`config.mk`:
```
export PLATFORM = ihp-sg13g2
export DESIGN_NAME = mult_div_unit_flat
export DESIGN_NICKNAME = d
export VERILOG_FILES = /design/src/rtl/mips_cpu_pkg.sv /design/src/rtl/mult_div_unit_if.sv /design/src/rtl/mult_div_unit.sv /design/src/flat_wrapper.sv
export SDC_FILE = /design/constraint.sdc
export NUM_CORES = 1
export LEC_CHECK = 0
export ABC_AREA = 1
export BUFFER_PORTS_ARGS = -buffer_cell sg13g2_buf_2
export CORE_MARGIN = 22
export CORE_UTILIZATION = 30
export DETAILED_ROUTE_END_ITERATION = 7
export HOLD_SLACK_MARGIN = 0.02
export PLACE_DENSITY = 0.46
export SLEW_MARGIN = 20
export SYNTH_ARGS = -nofsm -noshare
export SYNTH_HDL_FRONTEND = slang
export SYNTH_SLANG_ARGS = --single-unit
```
`constraint.sdc`:
```
create_clock -name clk -period 3.62 [get_ports clk]
set_input_delay 0.362 -clock clk [delete_from_list [all_inputs] [get_ports clk]]
set_output_delay 0.362 -clock clk [all_outputs]
set_load 0.01 [all_outputs]
```
`src/rtl/mips_cpu_pkg.sv`:
```
// Shared MIPS CPU definitions used by the HI/LO multiply/divide unit.
package mips_cpu_pkg;

   localparam int MULDIV_ITERS = 32;

   typedef enum logic [2:0] {
      OP_MULT  = 3'd0,
      OP_MULTU = 3'd1,
      OP_DIV   = 3'd2,
      OP_DIVU  = 3'd3,
      OP_MTHI  = 3'd4,
      OP_MTLO  = 3'd5
   } muldiv_op_t;

   typedef enum logic [1:0] {
      IDLE = 2'd0,
      MUL  = 2'd1,
      DIV  = 2'd2,
      FIX  = 2'd3
   } muldiv_state_t;

   // Unsigned magnitude of a two's-complement word; 0x80000000 maps to itself.
   function automatic logic [31:0] abs32(input logic [31:0] v);
      return v[31] ? -v : v;
   endfunction

endpackage

```
`src/rtl/mult_div_unit_if.sv`:
```
// Request/result bundle between the control unit and the HI/LO multiply/divide unit.
interface mult_div_unit_if;
   logic        start;
   logic [2:0]  op;
   logic [31:0] operand_a;
   logic [31:0] operand_b;
   logic        busy;
   logic        done;
   logic [31:0] hi;
   logic [31:0] lo;

   modport master (
      output start, op, operand_a, operand_b,
      input  busy, done, hi, lo
   );

   modport slave (
      input  start, op, operand_a, operand_b,
      output busy, done, hi, lo
   );
endinterface

```
`src/rtl/mult_div_unit.sv`:
```
// Iterative 33-cycle multiply/divide unit owning the HI/LO pair; one product or
// quotient bit per cycle on unsigned magnitudes, sign fixed up in a final cycle.
module mult_div_unit
   import mips_cpu_pkg::*;
(
   input logic            clk,
   input logic            reset_n,
   mult_div_unit_if.slave bus
);

   localparam logic [4:0] LAST_COUNT = 5'(MULDIV_ITERS - 1);

   muldiv_state_t state_q, state_d;
   logic [4:0]    count_q, count_d;
   logic [63:0]   acc_q, acc_d;
   logic [31:0]   mcand_q, mcand_d;
   logic [31:0]   mplier_q, mplier_d;
   logic          qsign_q, qsign_d;
   logic          rsign_q, rsign_d;
   logic          is_div_q, is_div_d;
   logic          busy_q, busy_d;
   logic          done_q, done_d;
   logic [31:0]   hi_q, hi_d;
   logic [31:0]   lo_q, lo_d;

   logic          signed_op;
   logic [32:0]   add_sum;
   logic [32:0]   trial;
   logic [63:0]   product;

   // Multiply keeps the partial product in acc and shifts it right; divide keeps
   // {remainder, dividend/quotient} in acc and shifts it left.
   always_comb begin
      state_d   = state_q;
      count_d   = count_q;
      acc_d     = acc_q;
      mcand_d   = mcand_q;
      mplier_d  = mplier_q;
      qsign_d   = qsign_q;
      rsign_d   = rsign_q;
      is_div_d  = is_div_q;
      busy_d    = busy_q;
      done_d    = 1'b0;
      hi_d      = hi_q;
      lo_d      = lo_q;
      signed_op = 1'b0;
      add_sum   = {1'b0, acc_q[63:32]} + {1'b0, (mplier_q[0] ? mcand_q : 32'd0)};
      trial     = {acc_q[63:32], acc_q[31]} - {1'b0, mcand_q};
      product   = qsign_q ? -acc_q : acc_q;

      case (state_q)
         IDLE: begin
            if (bus.start) begin
               case (bus.op)
                  OP_MULT, OP_MULTU: begin
                     signed_op = (bus.op == OP_MULT);
                     mcand_d   = signed_op ? abs32(bus.operand_a) : bus.operand_a;
                     mplier_d  = signed_op ? abs32(bus.operand_b) : bus.operand_b;
                     qsign_d   = signed_op & (bus.operand_a[31] ^ bus.operand_b[31]);
                     rsign_d   = 1'b0;
                     is_div_d  = 1'b0;
                     acc_d     = 64'd0;
                     count_d   = 5'd0;
                     busy_d    = 1'b1;
                     state_d   = MUL;
                  end
                  OP_DIV, OP_DIVU: begin
                     signed_op = (bus.op == OP_DIV);
                     mcand_d   = signed_op ? abs32(bus.operand_b) : bus.operand_b;
                     acc_d     = {32'd0, (signed_op ? abs32(bus.operand_a) : bus.operand_a)};
                     qsign_d   = signed_op & (bus.operand_a[31] ^ bus.operand_b[31]);
                     rsign_d   = signed_op & bus.operand_a[31];
                     is_div_d  = 1'b1;
                     count_d   = 5'd0;
                     busy_d    = 1'b1;
                     state_d   = DIV;
                  end
                  OP_MTHI: hi_d = bus.operand_a;
                  OP_MTLO: lo_d = bus.operand_a;
                  default: ;
               endcase
            end
         end
         MUL: begin
            acc_d    = {add_sum, acc_q[31:1]};
            mplier_d = mplier_q >> 1;
            count_d  = count_q + 5'd1;
            if (count_q == LAST_COUNT) state_d = FIX;
         end
         DIV: begin
            // A zero divisor always subtracts, yielding all-ones quotient and the dividend as remainder.
            if (!trial[32]) acc_d = {trial[31:0], acc_q[30:0], 1'b1};
            else            acc_d = {acc_q[62:0], 1'b0};
            count_d = count_q + 5'd1;
            if (count_q == LAST_COUNT) state_d = FIX;
         end
         FIX: begin
            if (is_div_q) begin
               lo_d = qsign_q ? -acc_q[31:0]  : acc_q[31:0];
               hi_d = rsign_q ? -acc_q[63:32] : acc_q[63:32];
            end else begin
               hi_d = product[63:32];
               lo_d = product[31:0];
            end
            busy_d  = 1'b0;
            done_d  = 1'b1;
            state_d = IDLE;
         end
         default: state_d = IDLE;
      endcase
   end

   always_ff @(posedge clk or negedge reset_n) begin
      if (!reset_n) begin
         state_q  <= IDLE;
         count_q  <= 5'd0;
         acc_q    <= 64'd0;
         mcand_q  <= 32'd0;
         mplier_q <= 32'd0;
         qsign_q  <= 1'b0;
         rsign_q  <= 1'b0;
         is_div_q <= 1'b0;
         busy_q   <= 1'b0;
         done_q   <= 1'b0;
         hi_q     <= 32'd0;
         lo_q     <= 32'd0;
      end else begin
         state_q  <= state_d;
         count_q  <= count_d;
         acc_q    <= acc_d;
         mcand_q  <= mcand_d;
         mplier_q <= mplier_d;
         qsign_q  <= qsign_d;
         rsign_q  <= rsign_d;
         is_div_q <= is_div_d;
         busy_q   <= busy_d;
         done_q   <= done_d;
         hi_q     <= hi_d;
         lo_q     <= lo_d;
      end
   end

   assign bus.busy = busy_q;
   assign bus.done = done_q;
   assign bus.hi   = hi_q;
   assign bus.lo   = lo_q;

endmodule

```
`src/flat_wrapper.sv`:
```
// flat-port wrapper written by rule: the top's interface ports become plain ports
module mult_div_unit_flat import mips_cpu_pkg::*;
  (clk, reset_n, bus_start, bus_op, bus_operand_a, bus_operand_b, bus_busy, bus_done, bus_hi, bus_lo);
  mult_div_unit_if bus_i ();
  input logic clk;
  input logic reset_n;
  input wire logic [$bits(bus_i.start)-1:0] bus_start;
  input wire logic [$bits(bus_i.op)-1:0] bus_op;
  input wire logic [$bits(bus_i.operand_a)-1:0] bus_operand_a;
  input wire logic [$bits(bus_i.operand_b)-1:0] bus_operand_b;
  output wire logic [$bits(bus_i.busy)-1:0] bus_busy;
  output wire logic [$bits(bus_i.done)-1:0] bus_done;
  output wire logic [$bits(bus_i.hi)-1:0] bus_hi;
  output wire logic [$bits(bus_i.lo)-1:0] bus_lo;
  assign bus_i.start = bus_start;
  assign bus_i.op = bus_op;
  assign bus_i.operand_a = bus_operand_a;
  assign bus_i.operand_b = bus_operand_b;
  assign bus_busy = bus_i.busy;
  assign bus_done = bus_i.done;
  assign bus_hi = bus_i.hi;
  assign bus_lo = bus_i.lo;
  mult_div_unit u_core (.clk(clk), .reset_n(reset_n), .bus(bus_i));
endmodule
```
# == After elaboration in Yosys (flattened, before gate mapping) ==
# Cells that the tools add are included.
# word_totals
regBits,204
inputBits,70
output_inout_bits,66
wordCells,99
# op_classes
n_addsub,8
n_eq_ne,16
n_mux,40
n_bitwise,4
reduce_logical,19
# op_table
operator,count
two-way mux 32 bit,17
case mux 32 bit (2 select lines),4
two-way mux 64 bit,3
case mux 64 bit (3 select lines),1
negator 32 bit,4
case mux 64 bit (2 select lines),1
negator 64 bit,1
adder 32 x 32 -> 33 bit,1
subtractor 33 x 32 -> 33 bit,1
AND reduction 3 bit,8
two-way mux 5 bit,2
inequality test 2 bit (second input constant),5
case mux 5 bit (2 select lines),1
case mux 1 bit (2 select lines),4
nonzero test 2 bit,4
equality test 3 x 2 -> 1 bit (second input constant),2
equality test 3 bit (second input constant),2
case mux 2 bit (3 select lines),1
OR reduction 2 bit,3
adder 5 x 1 -> 5 bit (second input constant),1
equality test 5 bit (second input constant),1
equality test 2 bit (second input constant),2
two-way mux 2 bit,2
case mux 2 bit (2 select lines),1
other kinds (11),15

# == Depth between registers and ports, before layout ==
# Gate-level depths: netlist of the first run.
# logic_depth
ltp_word,6
mapped_depth,48
ltp_nobuf,46

# == Worst setup path before layout of the first run ==
# Ideal clock, no wire load.
# synth_path
path_kind,register -> register
start,reg u_core.acc_q[1]
end,"reg u_core.hi_q[30], in the netlist u_core.bus.hi[30]"
setup_time_ns,0.128
t_arrival_ns,3.363
required_time_ns,3.492
path_slack_ns,0.129
path_stages_with_launch,47
path_buffers,2
synth_period_minus_slack_ns,3.491
path_cell_list,dfrbpq_1 > buf_8 > nor2_2 > nand3_1 > nor2_2 > nand2_2 > nor2_2 > nand3_1 > nor2_2 > nand2_2 > nor2_2 > nand2_2 > nor2_2 > inv_2 > nor2_2 > nand2_2 > nor2_2 > nand2_2 > (+11 left out) > inv_2 > nor2_2 > nand2_2 > nor2_2 > nand2_2 > nor2_2 > nand2_2 > nand2_2 > buf_8 > o21ai_1 > nor2_2 > nor2_2 > a21oi_2 > nand2_2 > a21oi_2 > a21oi_2 > nand3b_1 > a22oi_1
# synth_between
elab_chain_len,4
# synth_lines
item,line,rtl
start: declaration,mult_div_unit.sv:15,"logic [63:0] acc_q, acc_d;"
start signal: assignment,mult_div_unit.sv:117,acc_q <= 64'd0;
start signal: assignment,mult_div_unit.sv:130,acc_q <= acc_d;
negator 64 bit,mult_div_unit.sv:49,product = qsign_q ? -acc_q : acc_q;
two-way mux 64 bit,mult_div_unit.sv:49,
two-way mux 32 bit,mult_div_unit.sv:98,if (is_div_q) begin
case mux 32 bit (2 select lines),mult_div_unit.sv:51,case (state_q)
end signal: assignment,mult_div_unit.sv:138,hi_q <= hi_d;
end: declaration,mult_div_unit.sv:23,"logic [31:0] hi_q, hi_d;"
# No other way between the ends.
# A chain may end at the register's enable or synchronous reset.

# == Final worst setup path of the first run ==
# layout_path
start,reg u_core.acc_q[1]
end,"reg u_core.hi_q[26], in the netlist u_core.bus.hi[26]"
# Same word-level chain as after synthesis.

==> metrics list, run 1 <==
- The run finished with clean final reports.
* Worst hold slack: 0.285 ns
* Initial cell density of the core: 30.2%
- Global routing finished with a remaining overflow of 0.
* Clock tree from TritonCTS: built
- Startpoint Class: flip-flop
- Type of element capturing the critical path: flip-flop
* Worst path arrival time: 3.73 ns
- The synthesized netlist contains 31 unique library cells.
- Entering global routing, the biggest net connects 9 pins.
* Number of max-slew violations in the final report: 0
* Count of standard-cell rows: between 80 and 90
- The slowest stage of the critical path is the sg13g2_dfrbpq_1 cell.
* First-pass GRT wire length: 136000 um
- The synthesized design devotes to its leading area cell type 34.2% of total area.
- Setup violations remaining at the end of the flow were counted as 0.
- Timing analysis after detailed placement gives a worst setup slack of -0.216 ns.
* Antenna violations before repair: 0
- The count of nets left with antenna violations once routing finished came out at 0.
- After clock tree synthesis, the flow added hold-fix buffers numbering 0.
- In this run the mean area of a mapped cell was roughly 12 um^2.
* Number of hold violations in the final report: 0
* Synthesized instance count: about 2400
- The critical path in this run is classified as reg -> reg.
- In the routed design, unresolved DRC markers number 0.
- For this run, the leading register cell type out of synthesis is sg13g2_dfrbpq_1.
- Net count of the mapped netlist: about 2500
- The path class of the tightest hold or removal check is reg -> reg.
- Measured slew at the worst slew-check pin: roughly 0.77 ns
- Peak supply drop: around 15 mV
* Total number of tap cells: 0
- Power comes to 14.0 mW.
- In this run the worst path has a maximum fanout of 5.
- Clock-pin slew was measured on the worst setup and hold paths at about 0.03 ns.
- Critical Path Most Common Cell: sg13g2_nor2_2
- Total of flip-flops plus latches after synthesis: 204
- Overall via count from detail_route: around 18000
* Die Span Y: about 360 um
- Clock tree buffer depth: 3
* Worst slew slack as a fraction of its limit: between 60% and 70%
- Pre-antenna DRT Iters: 5
- Static timing analysis puts the maximum clock frequency at between 200 and 300 MHz.
* Die extent in x: 356 um
- Crit path largest cell delay: ~0.18 ns
- Broken down by cell family, the worst path's largest delay share belongs to simple AND/OR/NAND/NOR gates.
- Pins over their fanout limit: 0
- TritonCTS created 31 clock buffers.
- The number of antenna diodes in the final layout is 0.
- Counting every sink on the clock net gives just over 200.
- Data required, critical path: approximately 3.8 ns
- Dividing total power by cell area gives a power density of between 400 and 500 nW/um^2.
- Worst Path Buf+Inv: 6
* Time the final worst path needs with I/O delays and setup: 3.59 ns
- Number of warnings printed during yosys synthesis: 1
- Cell taking the most area after synthesis: sg13g2_dfrbpq_1
- Wires add up to 95300 um.
- CTS Root Cell: sg13g2_buf_16
- Clk Latency, worst-skew pair: around 0.27 ns
- For this run, the post-layout net count is 2815.
* Synth area leaders: sg13g2_dfrbpq_1 (34%), sg13g2_a21oi_1 (8.4%), sg13g2_nand2_1 (7.0%)
* Input/output buffers: between 100 and 150
- Summed over all cells, the static leakage comes to between 4000 and 5000 nW.
* Leading cell type by number of instances after synthesis: sg13g2_inv_1
- The tool flagged a number of max-cap violations equal to 0.
- Layout Skew: about 0.0070 ns
- Global router's overall resource usage: about a tenth
* Post-Syn Area: about 29000 um^2
- Flop-to-flop setup slack: about 0.025 ns
- Routability-driven placement finished with a final weighted congestion of approximately 0.56.
* Accumulated negative setup slack: 0 ns
- Post-DP HPWL: between 70000 and 80000 um
- Setup repair after global routing could not meet its margin everywhere.
- The detailed router finished its first iteration with ~1300 violations.
* Final cycle utilization of the critical path: about 100%
* Average wire length per cell after detail routing: about 35 um
- Post-route core utilization: 35.1%
* Htree depth: 2
- Vias in the first global route: about 17000
* Smallest setup slack after layout: roughly 0.025 ns
- Using the TritonRoute via totals, the vias-per-cell ratio works out to between 6 and 7.
- Relative to the synthesized area, the layout overhead comes to 16.2%.
- Std-Cell Core Area: 96600 um^2
- The die covers ~130000 um^2.
- During I/O placement, the number of pins put on the boundary was around 140.
- Sequential elements use approximately 34% of the synthesized area.
- In the synthesized netlist, the cells that appear most often are sg13g2_inv_1 (285), sg13g2_nand2_1 (283), sg13g2_a21oi_1 (269).
- Fraction of final layout cells sized beyond drive strength 1: between 10% and 20%
## worst paths after layout
kind                                                 endpoint                          start  cells after the start
worst min-delay path            u_core.count_q[4]$_DFFE_PN0P_  u_core.count_q[4]$_DFFE_PN0P_                      2
worst max-delay path            u_core.bus.hi[26]$_DFFE_PN0P_    u_core.acc_q[1]$_DFFE_PN0P_                     44
worst min register to register  u_core.count_q[4]$_DFFE_PN0P_  u_core.count_q[4]$_DFFE_PN0P_                      2
worst max register to register  u_core.bus.hi[26]$_DFFE_PN0P_    u_core.acc_q[1]$_DFFE_PN0P_                     44
min in group asynchronous       u_core.state_q[1]$_DFFE_PN0P_                        reset_n                      1
max in group asynchronous       u_core.bus.hi[21]$_DFFE_PN0P_                        reset_n                      5
## layer usage
metal	vias up	routed length (um)	global-route usage (%)
Metal3	611	48500	17.7
Metal1	8930	-	-
Metal4	33	4420	0.274
Metal2	8401	42100	20.3
Metal5	-	273	0
## power by group
part           internal [mW]  switching (mW)  total, mW
Clock                   1.33           0.762       2.09
Sequential              4.54           0.597       5.14
Combinational           2.62            4.10       6.72
Total                   8.48            5.46       14.0
## layout by cell type (no fill, tap or decap), types with 81 or more instances in the layout
cell and n:
sg13g2_nand3_1 179, sg13g2_buf_2 145, sg13g2_a22oi_1 144, sg13g2_a21oi_1 238
sg13g2_xnor2_1 81, sg13g2_o21ai_1 206, sg13g2_inv_1 279, sg13g2_dfrbpq_1 196
sg13g2_nor2_1 163, sg13g2_nand2_1 230, sg13g2_buf_1 383
## timing repair
action / in CTS / in global routing
setup buffers: 0 / 80
gates resized for setup: 0 / 144
endpoints found under the setup margin: 0 / 71
## through the flow
step	area, um^2	cells
6_report	33900	2746
5_1_grt	33900	2746
4_1_cts	32700	2669
3_3_place_gp	31100	2635
3_5_place_dp	31100	2635
2_1_floorplan	29200	2406
## cell type report
type | instances | area (um^2)
Clock buffer | 33 | 1500
Timing Repair Buffer | 545 | 4530
Multi-Input combinational cell | 1668 | 16200
Fill cell | 6596 | 62600
Clock inverter | 1 | 10.9
Sequential cell | 204 | 10000
Inverter | 295 | 1650
## cells by family (layout without fill, tap and decap cells)
logic type / after synthesis / in the layout / share of synthesized area [%]
xor gates and xnor gates: 93 / 93 / 4.63
and+or+nand+nor: 875 / 875 / 25.3
buffers and inverters: 534 / 874 / 11.8
DFF: 204 / 204 / 34.2
AOI/OAI and AO/OA: 700 / 700 / 24.1
## flip-flops by register name, indices dropped and copies added (netlist names)
name             count
u_core.count_q       5
u_core.mcand_q      32
u_core.qsign_q       1
u_core.state_q       2
u_core.bus.done      1
u_core.rsign_q       1
u_core.is_div_q      1
u_core.acc_q        64
u_core.bus.busy      1
u_core.bus.lo       32
u_core.bus.hi       32
u_core.mplier_q     32
## worst min-delay path, stage by stage (launching register included)
cell             delay [ns]
sg13g2_dfrbpq_1        0.17
sg13g2_a21oi_1         0.04
sg13g2_a21oi_1         0.03
No activity file was read; power rests on OpenSTA's default activity.
==> inputs of run 2 (changes only) <==
Settings changed: ABC_AREA 1 to unset, CORE_UTILIZATION 30 to 25, PLACE_DENSITY 0.46 to 0.4.
==> run 2 against run 1 <==
  * Die area increased by 29%
  * Non-clock buffer count decreased by 128
  * Combinational power barely moved
  * Cell area up 1.5%
  * Critical endpoint is now u_core.bus.hi[30]$_DFFE_PN0P_
  * Clock skew about the same
  * Worst setup slack better by 0.34 ns
  * Wire length rose by 13%
  * Sequential share of layout area decreased by 0.49 points
==> metrics list, run 2 <==
- Before CTS, the worst setup slack after placement is approximately 0.12 ns.
- The via count of the first global-routing pass came to around 18000.
- Of the total power, combinational logic draws 48.1%.
* Number of max-slew violations in the final report: 0
- Detail Route Antenna Nets: 0
- In this run, distinct cell masters in the synthesized netlist total 35.
* Time the final worst path needs with I/O delays and setup: around 3.3 ns
* Post-route core utilization: between 20% and 30%
* Clock transition at the registers of the reported paths: approximately 0.03 ns
- The finished cells cover 34400 um^2.
- Global routing used 8.33% of the available tracks across all layers.
- During I/O placement, the number of pins put on the boundary was ~140.
- Most common library cell in the layout ignoring fill and taps: sg13g2_o21ai_1
- RD Place Congestion: 0.541
- Clock tree buffer depth: 3
- The largest total area in the synthesized netlist belongs to sg13g2_dfrbpq_1.
- Most used cells in the layout excluding fill and tap cells: sg13g2_o21ai_1 (338), sg13g2_buf_1 (275), sg13g2_nand2_1 (228)
- Yosys attributes the largest share of cell area to sg13g2_dfrbpq_1 (31%), sg13g2_o21ai_1 (9.5%), sg13g2_xnor2_1 (8.8%).
- In this run, the number of DRC markers left after iteration 0 of detailed routing was approximately 1200.
- The initialized floorplan defines 95 standard-cell rows.
- Static Leakage: roughly 6000 nW
- Using the TritonRoute via totals, the vias-per-cell ratio works out to ~7.
* Pre-antenna DRT Iters: 5
- Across all setup checks in the final design, the least slack found is about 0.36 ns.
* CTS Root Cell: sg13g2_buf_16
- Clock latency on the worst-skew pair, taken at its later pin, is 0.27 ns.
* Num CTS Buffers: 31
- Layout Skew: around 0.0073 ns
- In this run the power density over the cells is 407 nW/um^2.
* Post-Syn Area: 32400 um^2
- # Max-Cap Violations: 0
- For the pin with the worst max-slew slack, the measured transition is 0.782 ns.
- Of the post-synthesis cell area, the dominant cell type holds between 30 and 40%.
* Multi-input combinational cell area: 19000 um^2
- Antenna violations before repair: 0
- Post-DP HPWL: 88400 um
- Net switching component of the power: approximately 5.7 mW
- Total number of tap cells: 0
- Pins over their fanout limit: 0
- The tightest hold path in the finished design has a slack of 0.298 ns.
* Critical Path Start: u_core.acc_q[3]$_DFFE_PN0P_
- Dividing the final minimum period by the clock period gives between 80% and 90%.
- Total of hold buffers inserted after clock tree synthesis: 0
- Worst slew slack as a fraction of its limit: about 70%
* Reg-to-reg startpoint: u_core.acc_q[3]$_DFFE_PN0P_
- Hold WC Path Type: reg -> reg
* RSZ-0062 raised after global routing: false
- Outcome: complete, no violations
- The post-route netlist has under 10% of its cells at a drive strength greater than 1.
- The die covers approximately 160000 um^2.
- The register with the most flip-flops in the layout has between 60 and 70 of them.
- Measured along the y axis, the die boundary spans slightly above 400 um.
- Average wire length per cell after detail routing: a little over 40 um
- Net count of the finished layout: 2710
- Net count of the mapped netlist: ~2600
* Number of endpoints failing setup at the final stage: 0
- Setup total negative slack on the finished layout was measured at 0 ns.
- Entering global routing, the biggest net connects 9 pins.
* Worst hold endpoint: u_core.mplier_q[31]$_DFFE_PN0P_
* Residual overflow from global routing: 0
* Die extent in x: just over 400 um
- Data on the critical path is required at its endpoint by between 3 and 4 ns.
* Antenna cell count: 0
* Number of warnings printed during yosys synthesis: 1
* Portion of total power attributed to sequential cells: roughly 37%
- After floorplanning, the core was sized to cover 129000 um^2.
* Peak supply drop: between 8 and 9 mV
- Clk network pwr share: between 15 and 20%
- Max Clk Rate: 307 MHz
- Number of hold violations in the final report: 0
- After detailed routing, the number of remaining DRC violations is 0.
- In this run the tool buffered the top-level ports with between 100 and 150 buffer cells.
- Final wirelength: 108000 um
* Depth of the worst register-to-register path: 15
- The worst hold path was traced through 2 stages.
- From synthesis to final layout, the design area changed by 6.24%.
- Maximum fanout along the worst path: 5
- The register with the most flip-flops in the final layout is u_core.acc_q.
- First-pass GRT wire length: roughly 150000 um
- Initial cell density of the core: between 20% and 30%
- Worst path arrival time: about 3.4 ns
* Sequential cell area: ~10000 um^2
- The synthesized design contains 204 register bits.
- The internal portion of the total power is just over 8 mW.
* Clock tree from TritonCTS: built
- Among all flip-flop cells after synthesis, the most frequent one is sg13g2_dfrbpq_1.
- Once placement finished, the instance area stood at ~33000 um^2.
- # clock sinks: 204
- The worst register-to-register path ends at u_core.bus.hi[30]$_DFFE_PN0P_.
- STA classifies the critical path startpoint as a flip-flop.
- Leading cell type by number of instances after synthesis: sg13g2_o21ai_1
* Post-Synthesis Mean Instance Area: about 13 um^2
- After filler insertion, the fill cell instance count of the layout stands at just over 9000.
* Flop-to-flop setup slack: 0.36 ns
- The startpoint identified for the worst hold timing path is u_core.mplier_q[31]$_DFFE_PN0P_.
- CTS built an H-tree with a depth of 2.
- Of the total power, the share spent switching nets is between 40% and 50%.
* Most frequent cells after synthesis: sg13g2_o21ai_1 (338), sg13g2_buf_1 (300), sg13g2_nand2_1 (228)
- After technology mapping, the gate count stands at roughly 2500.
- Overall via count from detail_route: around 18000
- Crit Path Category: reg -> reg
- Sequential elements use a little under a third of the synthesized area.
- STA classifies the critical path endpoint as a flip-flop.
==> run 2: changes by cell type in the layout (fill, tap and decap cells not counted), moves of 24 or more <==
cell             previous run  this run
sg13g2_buf_1              383       275
sg13g2_nor2_2              31         1
sg13g2_nor2b_1             27        89
sg13g2_a21oi_2             36         1
sg13g2_nand3b_1            51         9
sg13g2_nand3_1            179        68
sg13g2_xor2_1              12        68
sg13g2_nand2_2             65         1
sg13g2_o21ai_1            206       338
sg13g2_xnor2_1             81       197
sg13g2_and2_1               4        28
sg13g2_inv_1              279       109
sg13g2_a21oi_1            238       195
==> run 2: cell type report <==
class | instances | share of cell area [%]
timing repair buffer | 417 | 9.55
multi-input combinational | 1877 | 55.3
clock inverter | 1 | 0.0158
sequential | 204 | 29.0
clock buffer | 34 | 4.42
inverter | 109 | 1.73
==> run 2: through the flow <==
step,power [mW],cells
floorplan,9.61,2545
global placement,11.9,2605
detailed placement,11.8,2605
CTS,14.0,2640
global route,14.9,2642
finish,14.0,2642
==> run 2: how the worst max path moves through the flow <==
stage                                     end  slack (ns)  cells after the start
6_report        u_core.bus.hi[30]$_DFFE_PN0P_        0.36                     15
5_1_grt         u_core.bus.hi[30]$_DFFE_PN0P_        0.11                     15
4_1_cts         u_core.bus.hi[30]$_DFFE_PN0P_        0.13                     14
3_5_place_dp    u_core.bus.hi[30]$_DFFE_PN0P_        0.12                     14
3_3_place_gp    u_core.bus.hi[30]$_DFFE_PN0P_        0.23                     14
2_1_floorplan  u_core.mcand_q[31]$_DFFE_PN0P_        0.68                     24
==> run 2: critical path: stages, from the launching register on <==
cell	delay (ns)
sg13g2_dfrbpq_1	0.20
sg13g2_or4_1	0.28
sg13g2_nor3_2	0.17
sg13g2_nand4_1	0.15
sg13g2_buf_4	0.11
sg13g2_nor4_1	0.20
sg13g2_and2_1	0.22
sg13g2_nand4_1	0.23
sg13g2_nor4_1	0.25
sg13g2_buf_1	0.18
sg13g2_nand2b_1	0.16
sg13g2_o21ai_1	0.21
sg13g2_nor4_2	0.29
sg13g2_nand4_1	0.19
sg13g2_mux2_1	0.15
sg13g2_a221oi_1	0.12
==> run 2: kinds of logic after synthesis <==
kind of cell | count (synthesis) | synth area share, %
flip-flops | 204 | 30.8
buffers and inverters | 464 | 10.5
multiplexers | 16 | 0.896
AO/OA/AOI/OAI | 790 | 24.6
AND/OR/NAND/NOR | 806 | 21.3
XOR/XNOR | 265 | 11.9
==> run 2: per-layer routing <==
layer   GRT usage (%)  share of wire [%]  wire, um  up-vias
Metal3           14.3                 48     51500      508
Metal4          0.190                3.3      3590        8
Metal1              -                  -         -     9011
Metal5              0              0.010        11        -
Metal2           19.3                 49     52600     8802
==> run 2: power groups by stage <==
| stage | logic [mW] | clock network, mW | registers [mW] |
|---|---|---|---|
| 2_1_floorplan | 4.90 | 0 | 4.71 |
| 3_3_place_gp | 6.73 | 0 | 5.14 |
| 3_5_place_dp | 6.70 | 0 | 5.15 |
| 4_1_cts | 6.74 | 2.17 | 5.12 |
| 5_1_grt | 7.46 | 2.26 | 5.22 |
| 6_report | 6.74 | 2.16 | 5.11 |
==> run 2: repair_timing <==
action | in CTS | in global routing
endpoints found under the setup margin | 0 | 2
gates resized for setup | 0 | 1
setup buffers | 0 | 2
==> inputs of run 3 (changes only) <==
Settings changed: CELL_PAD_IN_SITES_DETAIL_PLACEMENT set to 0, CELL_PAD_IN_SITES_GLOBAL_PLACEMENT set to 2, PLACE_DENSITY 0.4 to 0.58.
==> run 3 against run 2 <==
  * Total power is 0.37% higher
  * First-iteration DRC count increased by 6.8%
  * Combinational power rose by 1%
  * Sequential share of layout area barely moved
  * Highest routed layer unchanged
  * Sequential power hardly changed
==> metrics list, run 3 (synthesized netlist as in run 2, its figures left out) <==
- Pins over their fanout limit: 0
- Biggest register: u_core.acc_q
* Clock transition at the registers of the reported paths: about 0.030 ns
* Number of max-slew violations in the final report: 0
- Depth of the worst register-to-register path: 13
- In this run, CTS created clock tree buffers numbering 31.
- Most common library cell in the layout ignoring fill and taps: sg13g2_o21ai_1
- Input and output buffers added on the ports amount to roughly 140.
- The pre-antenna-repair detailed-routing pass consisted of 5 iterations.
- Headroom to the max-slew limit came out at 76.2%.
* Area grow syn2layout: 6.19%
- From left edge to right edge, the die measures 404 um.
* # clock sinks: slightly above 200
- Data on the critical path arrives at its endpoint at approximately 3.4 ns.
- Drt initial violations: roughly 1300
* Cell depth of the worst min-delay path: 2
- Boundary pin count: approximately 140
* Fill cell count: between 9000 and 10000
- Measured slew at the worst slew-check pin: 0.596 ns
- The H-tree generated during clock tree synthesis spans 2 levels.
- Total number of tap cells: 0
* Reg-to-reg startpoint: u_core.acc_q[3]$_DFFE_PN0P_
- The register with the most flip-flops in the layout has 64 of them.
- Global routing finished with a remaining overflow of 0.
* Antenna violations before repair: 0
- Of the cells placed in the final design, the portion with a size suffix greater than 1 is between 7 and 8%.
- The region available for standard cell placement spans around 130000 um^2.
- R2R Path End: u_core.bus.hi[30]$_DFFE_PN0P_
- The worst setup path is launched from a flip-flop.
* RSZ-0062 raised after global routing: false
- Clock latency on the worst-skew pair, taken at its later pin, is 0.27 ns.
- Dividing the detail-routed wire length by the instance count gives approximately 42 um.
- In this run the most critical hold path is launched from u_core.bus.lo[17]$_DFFE_PN0P_.
- The flow ran to the end, and the final reports show no timing, DRC or antenna violations.
- Global routing consumed, over all layers together, between 8 and 9% of the routing resources.
- Buffers inserted to repair hold after CTS numbered 0.
- Type of element capturing the critical path: flip-flop
- In the routed layout, each cell is associated on average with a via count of between 7 and 8.
- The tree is rooted in a sg13g2_buf_16.
- The floorplan has 95 rows.
- Overall via count from detail_route: 18500
- Across the run, the number of max-cap violations was 0.
- Hold WC Path Type: reg -> reg
- Hold is met by slightly below 0.3 ns.
- Die area: around 160000 um^2
- VDD sags by at most about 12 mV.
- Static Leakage: 6020 nW
- Antenna cell count: 0
- First-pass GRT wire length: approximately 160000 um
* Final cycle utilization of the critical path: 89.3%
* RD Place Congestion: about 0.5
- Number of endpoints failing setup at the final stage: 0
- Entering global routing, the biggest net connects 9 pins.
- For this design the ratio of total power to cell area is slightly above 400 nW/um^2.
* Number of hold violations in the final report: 0
* Net count of the finished layout: ~2700
* Flop-to-flop setup slack: a little under 0.4 ns
- Worst hold endpoint: u_core.bus.lo[17]$_DFFE_PN0P_
- For the worst setup path, the data required time is 3.75 ns.
* Crit Path Category: reg -> reg
- Accumulated negative setup slack: 0 ns
- Initial cell density of the core: between 20% and 30%
- In the layout the commonest cells are sg13g2_o21ai_1 (338), sg13g2_buf_1 (273), sg13g2_nand2_1 (228).
- Layout Skew: ~0.010 ns
- Final wirelength: roughly 110000 um
* Detail Route Antenna Nets: 0
- The worst path in the final design needs a cycle of 3.23 ns, including I/O delays and setup.
- Clock tree from TritonCTS: built
- Maximum fanout along the worst path: 5
- Timing would allow up to 309 MHz.
- After detailed routing, the number of remaining DRC violations is 0.
- Clock tree buffer depth: 3
* Die Span Y: between 400 and 500 um
- Post-DP HPWL: between 90000 and 100000 um
* Vias in the first global route: between 15000 and 20000
==> run 3: cell type report <==
cell class	count	area, um^2	share of cell area, %
Inverter	109	595	1.73
Clock inverter	1	10.9	0.0316
Sequential cell	204	9990	29.0
Clock buffer	33	1500	4.35
Timing Repair Buffer	415	3290	9.56
Multi-Input combinational cell	1877	19000	55.3
==> run 3: what timing repair did <==
| item | CTS | global route |
|---|---|---|
| setup buffers | 0 | 1 |
| setup endpoints to repair | 0 | 25 |
| gates resized for setup | 0 | 1 |
==> run 3: worst max-delay path, cell delays in order (launching register included) <==
cell,delay (ns)
sg13g2_dfrbpq_1,0.20
sg13g2_or4_1,0.27
sg13g2_nor3_2,0.16
sg13g2_nand4_1,0.31
sg13g2_nor4_1,0.24
sg13g2_and2_1,0.20
sg13g2_nand4_1,0.17
sg13g2_nor4_1,0.42
sg13g2_nand2b_1,0.23
sg13g2_o21ai_1,0.21
sg13g2_nor4_1,0.24
sg13g2_nand4_1,0.17
sg13g2_mux2_1,0.16
sg13g2_a221oi_1,0.11
==> run 3: how the worst max path moves through the flow <==
stage                                              start                        endpoint  slack, ns  cells past startpoint
after floorplan                         bus_operand_a[1]  u_core.mcand_q[31]$_DFFE_PN0P_       0.68                     24
after global placement    u_core.mcand_q[18]$_DFFE_PN0P_    u_core.acc_q[43]$_DFFE_PN0P_       0.32                     18
after detailed placement  u_core.mcand_q[18]$_DFFE_PN0P_    u_core.acc_q[43]$_DFFE_PN0P_       0.28                     18
after CTS                 u_core.mcand_q[18]$_DFFE_PN0P_    u_core.acc_q[43]$_DFFE_PN0P_       0.25                     18
after global routing         u_core.acc_q[2]$_DFFE_PN0P_   u_core.bus.hi[30]$_DFFE_PN0P_       0.11                     13
final                        u_core.acc_q[3]$_DFFE_PN0P_   u_core.bus.hi[30]$_DFFE_PN0P_       0.39                     13
==> run 3: per-stage QoR <==
stage                     cell area, um^2  instances  power (mW)  setup WS [ns]  utilization, %
after floorplan                     32400       2545        9.61          0.684               -
after global placement              32900       2604        11.9          0.319            25.5
after detailed placement            32900       2604        11.9          0.278            25.5
after CTS                           34400       2638        14.1          0.248            26.6
after global routing                34400       2639        15.0          0.106            26.7
final                               34400       2639        14.1          0.387            26.7
==> run 3: layer usage <==
layer / wire, um / track usage [%] / vias up
Metal1: - / - / 8990
Metal2: 52700 / 19.6 / 8990
Metal3: 52300 / 14.7 / 524
Metal4: 4950 / 0.431 / 8
Metal5: 72 / 0 / -
==> run 3: power breakdown <==
part | internal [mW] | switching [mW]
Combinational | 2.53 | 4.29
Sequential | 4.45 | 0.655
Clock | 1.33 | 0.803
